===== src/rtl/mem_port_arbiter_if.sv =====
// Bus bundle for mem_port_arbiter: two requester ports, the shared memory
// port and the arbiter status outputs. The arbiter connects through the
// slave modport; the surrounding core/memory model uses the master modport.
interface mem_port_arbiter_if #(
    parameter int AW = 32,
    parameter int DW = 32
);
    logic          req0;
    logic [AW-1:0] addr0;
    logic          we0;
    logic [DW-1:0] wdata0;
    logic          ack0;

    logic          req1;
    logic [AW-1:0] addr1;
    logic          we1;
    logic [DW-1:0] wdata1;
    logic          ack1;

    logic [DW-1:0] rdata;
    logic          err;
    logic          sel;
    logic          busy;

    logic          mem_valid;
    logic [AW-1:0] mem_addr;
    logic          mem_we;
    logic [DW-1:0] mem_wdata;
    logic          mem_ready;
    logic [DW-1:0] mem_rdata;

    modport slave (
        input  req0, addr0, we0, wdata0,
        input  req1, addr1, we1, wdata1,
        input  mem_ready, mem_rdata,
        output ack0, ack1, rdata, err, sel, busy,
        output mem_valid, mem_addr, mem_we, mem_wdata
    );

    modport master (
        output req0, addr0, we0, wdata0,
        output req1, addr1, we1, wdata1,
        output mem_ready, mem_rdata,
        input  ack0, ack1, rdata, err, sel, busy,
        input  mem_valid, mem_addr, mem_we, mem_wdata
    );
endinterface


===== src/rtl/mem_port_arbiter.sv =====
// mem_port_arbiter: shares one memory port between instruction fetch
// (port 0) and load/store (port 1) with round-robin arbitration.
// A grant registers the winner's address/data onto the memory side,
// the memory handshake runs in BUSY, and a one-cycle ack with read data
// is returned in ACK.
// Optional feature: define MEM_TIMEOUT_EN to abort a BUSY transaction
// with err=1 once the wait counter reaches MAX_WAIT.
module mem_port_arbiter #(
    parameter int AW       = 32,
    parameter int DW       = 32,
    parameter int MAX_WAIT = 15
) (
    input logic              clk,
    input logic              rst_n,
    mem_port_arbiter_if.slave bus
);

    if (MAX_WAIT < 1 || MAX_WAIT > 255) begin : g_bad_max_wait
        $error("mem_port_arbiter: MAX_WAIT must be in 1..255");
    end

    typedef enum logic [1:0] {
        IDLE = 2'd0,
        BUSY = 2'd1,
        ACK  = 2'd2
    } state_t;

    state_t        state_q, state_d;
    logic          sel_q, sel_d;
    logic          prio_q, prio_d;      // port that wins the next contested grant
    logic [AW-1:0] mem_addr_q, mem_addr_d;
    logic          mem_we_q, mem_we_d;
    logic [DW-1:0] mem_wdata_q, mem_wdata_d;
    logic [DW-1:0] rdata_q, rdata_d;
    logic          winner;

`ifdef MEM_TIMEOUT_EN
    localparam logic [7:0] WAIT_LIMIT = 8'(MAX_WAIT);
    logic [7:0]    wait_q, wait_d;
    logic          err_q, err_d;
`endif

    // Contested requests go to the priority pointer, otherwise to whoever asks.
    assign winner = (bus.req0 && bus.req1) ? prio_q : bus.req1;

    // Next-state logic: grant in IDLE, memory handshake in BUSY, ack pulse in ACK.
    always_comb begin
        state_d     = state_q;
        sel_d       = sel_q;
        prio_d      = prio_q;
        mem_addr_d  = mem_addr_q;
        mem_we_d    = mem_we_q;
        mem_wdata_d = mem_wdata_q;
        rdata_d     = '0;
`ifdef MEM_TIMEOUT_EN
        wait_d      = wait_q;
        err_d       = 1'b0;
`endif
        case (state_q)
            IDLE: begin
                if (bus.req0 || bus.req1) begin
                    sel_d       = winner;
                    prio_d      = ~winner;
                    mem_addr_d  = winner ? bus.addr1  : bus.addr0;
                    mem_we_d    = winner ? bus.we1    : bus.we0;
                    mem_wdata_d = winner ? bus.wdata1 : bus.wdata0;
                    state_d     = BUSY;
`ifdef MEM_TIMEOUT_EN
                    wait_d      = '0;
`endif
                end
            end
            BUSY: begin
                if (bus.mem_ready) begin
                    // Writes return zero so stale bus data never leaks to the LSU.
                    rdata_d = mem_we_q ? '0 : bus.mem_rdata;
                    state_d = ACK;
                end
`ifdef MEM_TIMEOUT_EN
                else if (wait_q == WAIT_LIMIT) begin
                    err_d   = 1'b1;
                    state_d = ACK;
                end else begin
                    wait_d = wait_q + 8'd1;
                end
`endif
            end
            ACK: begin
                // Requests are deliberately not sampled here, so a held req
                // cannot be re-granted back to back.
                state_d = IDLE;
            end
            default: begin
                state_d = IDLE;
            end
        endcase
    end

    // State and datapath registers; reset drops any outstanding transaction.
    always_ff @(posedge clk or negedge rst_n) begin
        if (!rst_n) begin
            state_q     <= IDLE;
            sel_q       <= 1'b0;
            prio_q      <= 1'b0;
            mem_addr_q  <= '0;
            mem_we_q    <= 1'b0;
            mem_wdata_q <= '0;
            rdata_q     <= '0;
`ifdef MEM_TIMEOUT_EN
            wait_q      <= '0;
            err_q       <= 1'b0;
`endif
        end else begin
            state_q     <= state_d;
            sel_q       <= sel_d;
            prio_q      <= prio_d;
            mem_addr_q  <= mem_addr_d;
            mem_we_q    <= mem_we_d;
            mem_wdata_q <= mem_wdata_d;
            rdata_q     <= rdata_d;
`ifdef MEM_TIMEOUT_EN
            wait_q      <= wait_d;
            err_q       <= err_d;
`endif
        end
    end

    assign bus.mem_valid = (state_q == BUSY);
    assign bus.busy      = (state_q != IDLE);
    assign bus.ack0      = (state_q == ACK) && !sel_q;
    assign bus.ack1      = (state_q == ACK) &&  sel_q;
    assign bus.sel       = sel_q;
    assign bus.mem_addr  = mem_addr_q;
    assign bus.mem_we    = mem_we_q;
    assign bus.mem_wdata = mem_wdata_q;
    assign bus.rdata     = rdata_q;
`ifdef MEM_TIMEOUT_EN
    assign bus.err       = err_q;
`else
    assign bus.err       = 1'b0;
`endif

endmodule


===== src/flat_wrapper.sv =====
// flat-port wrapper written by rule: the top's interface ports become plain ports
module mem_port_arbiter_flat 
#(
    parameter int AW       = 32,
    parameter int DW       = 32,
    parameter int MAX_WAIT = 15
)
  (clk, rst_n, bus_req0, bus_addr0, bus_we0, bus_wdata0, bus_req1, bus_addr1, bus_we1, bus_wdata1, bus_mem_ready, bus_mem_rdata, bus_ack0, bus_ack1, bus_rdata, bus_err, bus_sel, bus_busy, bus_mem_valid, bus_mem_addr, bus_mem_we, bus_mem_wdata);
  mem_port_arbiter_if #(.AW(AW), .DW(DW)) bus_i ();
  input logic clk;
  input logic rst_n;
  input wire logic [$bits(bus_i.req0)-1:0] bus_req0;
  input wire logic [$bits(bus_i.addr0)-1:0] bus_addr0;
  input wire logic [$bits(bus_i.we0)-1:0] bus_we0;
  input wire logic [$bits(bus_i.wdata0)-1:0] bus_wdata0;
  input wire logic [$bits(bus_i.req1)-1:0] bus_req1;
  input wire logic [$bits(bus_i.addr1)-1:0] bus_addr1;
  input wire logic [$bits(bus_i.we1)-1:0] bus_we1;
  input wire logic [$bits(bus_i.wdata1)-1:0] bus_wdata1;
  input wire logic [$bits(bus_i.mem_ready)-1:0] bus_mem_ready;
  input wire logic [$bits(bus_i.mem_rdata)-1:0] bus_mem_rdata;
  output wire logic [$bits(bus_i.ack0)-1:0] bus_ack0;
  output wire logic [$bits(bus_i.ack1)-1:0] bus_ack1;
  output wire logic [$bits(bus_i.rdata)-1:0] bus_rdata;
  output wire logic [$bits(bus_i.err)-1:0] bus_err;
  output wire logic [$bits(bus_i.sel)-1:0] bus_sel;
  output wire logic [$bits(bus_i.busy)-1:0] bus_busy;
  output wire logic [$bits(bus_i.mem_valid)-1:0] bus_mem_valid;
  output wire logic [$bits(bus_i.mem_addr)-1:0] bus_mem_addr;
  output wire logic [$bits(bus_i.mem_we)-1:0] bus_mem_we;
  output wire logic [$bits(bus_i.mem_wdata)-1:0] bus_mem_wdata;
  assign bus_i.req0 = bus_req0;
  assign bus_i.addr0 = bus_addr0;
  assign bus_i.we0 = bus_we0;
  assign bus_i.wdata0 = bus_wdata0;
  assign bus_i.req1 = bus_req1;
  assign bus_i.addr1 = bus_addr1;
  assign bus_i.we1 = bus_we1;
  assign bus_i.wdata1 = bus_wdata1;
  assign bus_i.mem_ready = bus_mem_ready;
  assign bus_i.mem_rdata = bus_mem_rdata;
  assign bus_ack0 = bus_i.ack0;
  assign bus_ack1 = bus_i.ack1;
  assign bus_rdata = bus_i.rdata;
  assign bus_err = bus_i.err;
  assign bus_sel = bus_i.sel;
  assign bus_busy = bus_i.busy;
  assign bus_mem_valid = bus_i.mem_valid;
  assign bus_mem_addr = bus_i.mem_addr;
  assign bus_mem_we = bus_i.mem_we;
  assign bus_mem_wdata = bus_i.mem_wdata;
  mem_port_arbiter #(.AW(AW), .DW(DW), .MAX_WAIT(MAX_WAIT)) u_core (.clk(clk), .rst_n(rst_n), .bus(bus_i));
endmodule

===== config.mk =====
export PLATFORM = asap7
export DESIGN_NAME = mem_port_arbiter_flat
export DESIGN_NICKNAME = d
export VERILOG_FILES = /design/src/rtl/mem_port_arbiter_if.sv /design/src/rtl/mem_port_arbiter.sv /design/src/flat_wrapper.sv
export SDC_FILE = /design/constraint.sdc
export NUM_CORES = 1
export LEC_CHECK = 0
export BUFFER_PORTS_ARGS = -buffer_cell BUFx2_ASAP7_75t_R
export CAP_MARGIN = 20
export CORE_MARGIN = 1
export CORE_UTILIZATION = 40
export CORNER = WC
export DETAILED_ROUTE_END_ITERATION = 6
export HOLD_SLACK_MARGIN = 8.0
export PLACE_DENSITY = 0.83
export SETUP_SLACK_MARGIN = 50.0
export SYNTH_ARGS = -nofsm -noshare
export SYNTH_HDL_FRONTEND = slang
export SYNTH_SLANG_ARGS = --single-unit

===== constraint.sdc =====
# times in ps, capacitances in fF
create_clock -name clk -period 310 [get_ports clk]
set_input_delay 31 -clock clk [delete_from_list [all_inputs] [get_ports clk]]
set_output_delay 31 -clock clk [all_outputs]
set_load 2 [all_outputs]

==> reports/metrics.cfg, run 1 <==
[status]
outcome=finished with violations
violations=setup timing

[yosys]
yosysUniqueCellTypes=18
postSynthRegisterBits=101
postSynthCellCount=342
synth_area_leader_cell=DFFASRHQNx1
synth.yosys.seq_area_share_pct=63.1
synth-main-ff-cell=DFFASRHQNx1
post_synth_most_frequent_cells=INVx1 (103), DFFASRHQNx1 (101), AO222x2 (65), AND2x2 (33), BUFx2 (12)
synth-warning-count=1
syn_area_per_cell_sq_um=0.178
count_leader_synth=INVx1
synth.cell_area_sq_um=60.7
synth_top_area_share_pct=63.1
async_flop_share_pct=100
netlist_top_cells_area=DFFASRHQNx1 (63%), AO222x2 (19%), INVx1 (7.4%)

[grt]
grt_max_degree=37
number_of_global_route_vias_before_repair=6603
grt_overflow_total=0
grt_first_pass_wirelength_um=3340
groute.usage.overall_pct=12.9

[power]
p_clk_share_pct=10.2
vdd.ir_drop.worst_uv=4730
static_leakage_power_nw=1490
power.density_nw_per_um2=12900
switching_power_mw=0.580
share_seq_of_total_power_pct=29.1
power.share.switching_pct=35.3
power.combinational.fraction_pct=60.6
cell_int_power_mw=1.06
p_total_mw=1.64

[die]
die-area_sq_um=205
floorplan.die.height_um=14.3
num_rows=45
dieWidth_um=14.3
initial_utilization_pct=40.8
area_of_the_placeable_core_sq_um=149
num_io_pins=270

[clock_network]
insertion_delay_ps=99
path_clk_slew_ps=50
clockBufferDepth=2
clock_sink_count=101
htree_num_levels=3
cts_tree=done
cts_made_buffers=9
cts_root_buffer=BUFx4

[place]
dp_hpwl_um=1320
port_buffers=268
post_placement_worst_setup_slack_ps=-24.2
globalplace.congestion=0.592

[drt]
via_count=7926
wl_per_cell_um=2.26
pre_repair_dr_iteration_count=4
avgViaCountPerCell=6.24
drt.antenna.violating_nets=0
drt_drc_violations_left=0
detail_route.wirelength_um=2870
drt_iter0_drc=205

[timing]
fin_skew_ps=9.45
layout_min_cycle_time_ps=389
final.setup.worst_slack_ps=-78.8
fmax_mhz=2570
max_slew.worst_pin.slew_ps=239
final_hold_viol_count=0
finalCritPeriodShare_pct=125
setup_violations=105
final-max-slew-violation-count=0
slew_headroom_pct=25.4
rsz0062_at_grt=true

[setup_path]
required_ps=401
setup.worst_path.class=flip-flop to flip-flop
setup.worst_path.start=u_core.state_q[0]
cp-end-kind=flip-flop
cp_data_arrival_time_ps=479
reg_to_reg_start=u_core.state_q[0]
worst_setup_path_start_kind=flip-flop
critical_path_peak_fanout=36

[job]
cap_viol_max_count=0

[finish]
register_area_sq_um=38.3
nets=1343
multiInputGateArea_sq_um=17.5
antenna_cells=0
relative_area_change_from_synthesis_to_final_layout_pct=110
layout.filler_cells=428
layout-drive-gt1-share_pct=74.1

[min_path]
holdCritStartpoint=bus_wdata1[6]
hold_path.class=primary input to flip-flop

==> kinds of logic (layout without fill, tap and decap cells) <==
logic type / Yosys count / after routing / synth area share [%]
compound gates: 70 / 70 / 19.6
buf+inv: 129 / 868 / 11.3
flops: 101 / 101 / 63.1
other cells: 2 / 102 / 0.144
simple gates: 40 / 40 / 5.88
==> layout by cell type (no fill, tap or decap), types with 2 or more instances in the layout <==
| cell type | instances |
|---|---|
| AO21x1 | 2 |
| BUFx3 | 104 |
| DFFASRHQNx1 | 101 |
| TIEHIx1 | 101 |
| BUFx2 | 621 |
| AND3x1 | 3 |
| BUFx4 | 10 |
| OA211x2 | 2 |
| AND2x4 | 34 |
| BUFx12f | 6 |
| AO222x2 | 65 |
| INVx3 | 4 |
| INVx4 | 2 |
| INVx1 | 97 |
| BUFx5 | 2 |
| BUFx6f | 14 |
| INVx2 | 5 |
==> power by group through the flow <==
stage / clock network [mW] / logic, mW / registers [mW]
detailed placement: 0 / 0.652 / 0.477
global placement: 0 / 0.643 / 0.475
finish: 0.168 / 0.996 / 0.479
global route: 0.175 / 1.02 / 0.482
CTS: 0.163 / 0.853 / 0.469
floorplan: 0 / 0.464 / 0.473
==> state kept, by name, indices dropped and copies added, names as in the netlist <==
signal	count
u_core.bus.mem_addr	32
u_core.bus.mem_wdata	32
u_core.bus.rdata	32
u_core.state_q	2
u_core.bus.mem_we	1
u_core.bus.sel	1
u_core.prio_q	1
==> final cells by class <==
type / instances / area share [%]
clock buffer: 10 / 0.856
clock inverter: 6 / 0.605
inverter: 104 / 3.67
multi-input combinational: 110 / 13.7
sequential: 101 / 30.0
tap: 90 / 2.06
tie: 102 / 3.49
timing repair buffer: 748 / 45.7
==> routing by layer <==
layer	vias to the layer above	track usage [%]	wire [um]
M6	2	0	0
M7	-	0	0
M1	2737	-	-
M4	207	4.36	361
M2	4080	23.4	739
M5	2	6.76	210
M3	898	28.3	1560
==> critical path, cell delays in order, from the launching register on <==
cell and delay [ps]:
DFFASRHQNx1 110, BUFx3 40, AND2x4 32, OA211x2 68
BUFx12f 41, AO222x2 73
==> worst paths after layout <==
| path | depth (start not counted) | slack [ps] | endpoint |
|---|---|---|---|
| setup / recovery | 5 | -79 | u_core.bus.mem_addr[29] |
| hold / removal | 4 | 17 | u_core.bus.mem_wdata[6] |
| setup reg to reg | 5 | -79 | u_core.bus.mem_addr[29] |
| hold reg to reg | 2 | 120 | u_core.prio_q |
| max in group asynchronous | 4 | 171 | u_core.bus.mem_addr[22] |
| min in group asynchronous | 4 | 18 | u_core.bus.rdata[18] |
==> repair_timing <==
item / 4_1_cts / 5_1_grt
resized for setup: 133 / 11
setup buffers: 62 / 34
pin swaps: 2 / 3
hold buffers: 177 / 185
cloned: 1 / 0
endpoints found under the hold margin: 132 / 98
setup endpoints to repair: 202 / 202
==> per-stage QoR <==
| step | instances | setup TNS, ps | hold WS (ps) | instance area (sq um) | util [%] |
|---|---|---|---|---|---|
| 2_1_floorplan | 442 | -2276 | 2.75 | 67.8 | - |
| 3_3_place_gp | 796 | -1643 | 62.7 | 89.1 | 59.8 |
| 3_5_place_dp | 796 | -1908 | 63.0 | 89.1 | 59.8 |
| 4_1_cts | 1052 | -3852 | -33.9 | 111 | 74.8 |
| 5_1_grt | 1271 | -7105 | 10.9 | 128 | 85.7 |
| 6_report | 1271 | -6935 | 16.9 | 128 | 85.7 |
No activity file was read; power rests on OpenSTA's default activity.
==> inputs of run 2 (changes only) <==
BUFFER_PORTS_ARGS = -buffer_cell BUFx4_ASAP7_75t_R   (was -buffer_cell BUFx2_ASAP7_75t_R)
CTS_CLUSTER_SIZE = 28   (was default)
==> run 2 against run 1 <==
  * The flow still finishes with violations (setup timing)
  * Hold slack lost 2.5 ps
  * Non-clock buffer count shrank 48
  * Final area grew 5.7%
  * Maximum frequency grew 2.0%
  * Clock power is essentially flat
  * Critical path depth is the same
  * Register-to-register slack gained 8 ps
  * Total power grew 7.8%
  * Critical endpoint is now u_core.bus.mem_addr[6]
==> reports/metrics.cfg, run 2 (same netlist as run 1, synthesis figures left out) <==
[timing]
final.setup.worst_slack_ps=-71.2  ; was -78.8 ps
rsz0062_at_grt=true  ; unchanged
final_hold_viol_count=0  ; unchanged
final-max-slew-violation-count=0  ; unchanged
fin_skew_ps=7.52  ; was 9.45 ps
slew_headroom_pct=64.5  ; was 25.4%
max_slew.worst_pin.slew_ps=114  ; was 239 ps
setup_violations=104  ; was 105
layout_min_cycle_time_ps=381  ; was 389 ps
fmax_mhz=2620  ; was 2570 MHz
finalCritPeriodShare_pct=123  ; was 125%

[grt]
grt_max_degree=40  ; was 37
number_of_global_route_vias_before_repair=6668  ; was 6603
grt_first_pass_wirelength_um=3500  ; was 3340 um
grt_overflow_total=0  ; unchanged
groute.usage.overall_pct=13.6  ; was 12.9%

[die]
num_rows=45  ; unchanged
num_io_pins=270  ; unchanged
initial_utilization_pct=40.8  ; unchanged
area_of_the_placeable_core_sq_um=149  ; unchanged
floorplan.die.height_um=14.3  ; unchanged
dieWidth_um=14.3  ; unchanged
die-area_sq_um=205  ; unchanged

[power]
share_seq_of_total_power_pct=28.0  ; was 29.1%
power.share.switching_pct=34.4  ; was 35.3%
cell_int_power_mw=1.16  ; was 1.06 mW
static_leakage_power_nw=1770  ; was 1490 nW
vdd.ir_drop.worst_uv=4890  ; was 4730 uV
switching_power_mw=0.608  ; was 0.580 mW
p_clk_share_pct=9.3  ; was 10.2%
power.combinational.fraction_pct=62.7  ; was 60.6%
power.density_nw_per_um2=13100  ; was 12900 nW/um^2

[clock_network]
path_clk_slew_ps=45  ; was 50 ps
cts_made_buffers=9  ; unchanged
htree_num_levels=3  ; unchanged
clockBufferDepth=2  ; unchanged
insertion_delay_ps=97  ; was 99 ps
clock_sink_count=101  ; unchanged
cts_root_buffer=BUFx4  ; unchanged
cts_tree=done  ; unchanged

[place]
dpl_cell_area_sq_um=96.7  ; was 89.1 sq um
dp_hpwl_um=1390  ; was 1320 um
port_buffers=268  ; unchanged
globalplace.congestion=0.620  ; was 0.592

[finish]
layout-drive-gt1-share_pct=77.8  ; was 74.1%
layout_common_cells=BUFx2 (408), BUFx4 (175), BUFx6f (112), DFFASRHQNx1 (101), TIEHIx1 (101)  ; was BUFx2 (621), BUFx3 (104), DFFASRHQNx1 (101), TIEHIx1 (101), INVx1 (97)
layout.cells.most_common=BUFx2  ; unchanged
final_cell_area_sq_um=135  ; was 128 sq um
layout.core_utilization_pct=90.6  ; was 85.7%
nets=1295  ; was 1343
antenna_cells=0  ; unchanged
relative_area_change_from_synthesis_to_final_layout_pct=122  ; was 110%
layout.filler_cells=410  ; was 428

[setup_path]
required_ps=401  ; about the same
cpLargestDelayFamily=compound AO/OA/AOI/OAI gates  ; unchanged
worstPathCellList=BUFx3, AND2x4, OA211x2, BUFx12f, AO222x2  ; unchanged
cp_data_arrival_time_ps=472  ; was 479 ps
worst_setup_path_start_kind=flip-flop  ; unchanged
cp_num_buf_inv=2  ; unchanged
cp-end-kind=flip-flop  ; unchanged
worst_path_largest_cell_delay_ps=106  ; was 110 ps
regToRegSetupSlack_ps=-71  ; was -79 ps
cpMaxStageDelayCell=DFFASRHQNx1  ; unchanged
setup.worst_path.class=flip-flop to flip-flop  ; unchanged
critical_path_peak_fanout=36  ; unchanged

[drt]
detail_route.wirelength_um=2940  ; was 2870 um
wl_per_cell_um=2.40  ; was 2.26 um
m2Wirelength_um=766  ; was 739 um
drt_drc_violations_left=0  ; unchanged
m4_wirelength_um=334  ; was 361 um
pre_repair_dr_iteration_count=4  ; unchanged
via_count=7593  ; was 7926
drt.antenna.violating_nets=0  ; unchanged
avgViaCountPerCell=6.21  ; was 6.24
drt_iter0_drc=211  ; was 205
wl_m3_um=1630  ; was 1560 um

[job]
cap_viol_max_count=0  ; unchanged

[status]
violations=setup timing  ; unchanged
outcome=finished with violations  ; unchanged

[min_path]
hold_path.class=primary input to flip-flop  ; unchanged

run 2: cell count changes in the layout (fill, tap and decap cells not counted), sizes merged:
cell / change
BUF: -46
CKINVDC: -1
INV: -1
run 2: routing by layer:
layer | GRT usage, % | vias up | share of wire [%]
M1 | - | 2641 | -
M2 | 24.2 | 3974 | 26
M3 | 30.3 | 773 | 55
M4 | 4.53 | 203 | 11
M5 | 7.15 | 2 | 7.1
M6 | 0 | 0 | 0
M7 | 0 | - | 0
run 2: power groups by stage:
stage	logic (mW)	registers [mW]	clock network, mW
global route	1.14	0.499	0.174
CTS	0.954	0.473	0.161
global placement	0.731	0.475	0
detailed placement	0.740	0.478	0
finish	1.11	0.495	0.165
floorplan	0.464	0.473	0
run 2: what timing repair did:
item                                   4_1_cts  5_1_grt
setup buffers                               50       34
endpoints found under the hold margin      138       65
setup endpoints to repair                  202      202
pin swaps                                    2        1
hold buffers                               173      155
gates cloned                                 0        0
run 2: path summary, 6_finish.rpt:
path,from,to,cells after the start
min in group asynchronous,rst_n,u_core.bus.mem_addr[3],4
worst min register to register,u_core.prio_q,u_core.prio_q,2
worst min-delay path,bus_wdata0[15],u_core.bus.mem_wdata[15],3
worst max register to register,u_core.state_q[0],u_core.bus.mem_addr[6],5
max in group asynchronous,rst_n,u_core.bus.mem_addr[18],4
worst max-delay path,u_core.state_q[0],u_core.bus.mem_addr[6],5
run 2: area by class of cell:
type / instances / area (sq um) / area share, %
Sequential cell: 101 / 38.3 / 28.4
Tie cell: 102 / 4.46 / 3.31
Clock buffer: 12 / 1.24 / 0.919
Multi-Input combinational cell: 110 / 17.5 / 12.9
Clock inverter: 4 / 0.394 / 0.292
Tap cell: 90 / 2.62 / 1.95
Inverter: 104 / 5.45 / 4.04
Timing Repair Buffer: 700 / 65.0 / 48.2
run 2: through the flow:
stage | hold WS, ps | setup slack [ps] | std cells | power [mW] | TNS, ps
after floorplan | 2.75 | -41.5 | 442 | 0.937 | -2276
after global placement | 70.2 | -22.0 | 795 | 1.21 | -1636
after detailed placement | 70.6 | -24.0 | 795 | 1.22 | -1933
after CTS | -21.1 | -49.5 | 1034 | 1.59 | -4353
after global routing | 6.50 | -76.8 | 1223 | 1.81 | -6503
final | 14.4 | -71.2 | 1223 | 1.77 | -5932
run 2: worst min-delay path, stage by stage:
cell and delay (ps):
BUFx2 25, BUFx4 38, AO222x2 45
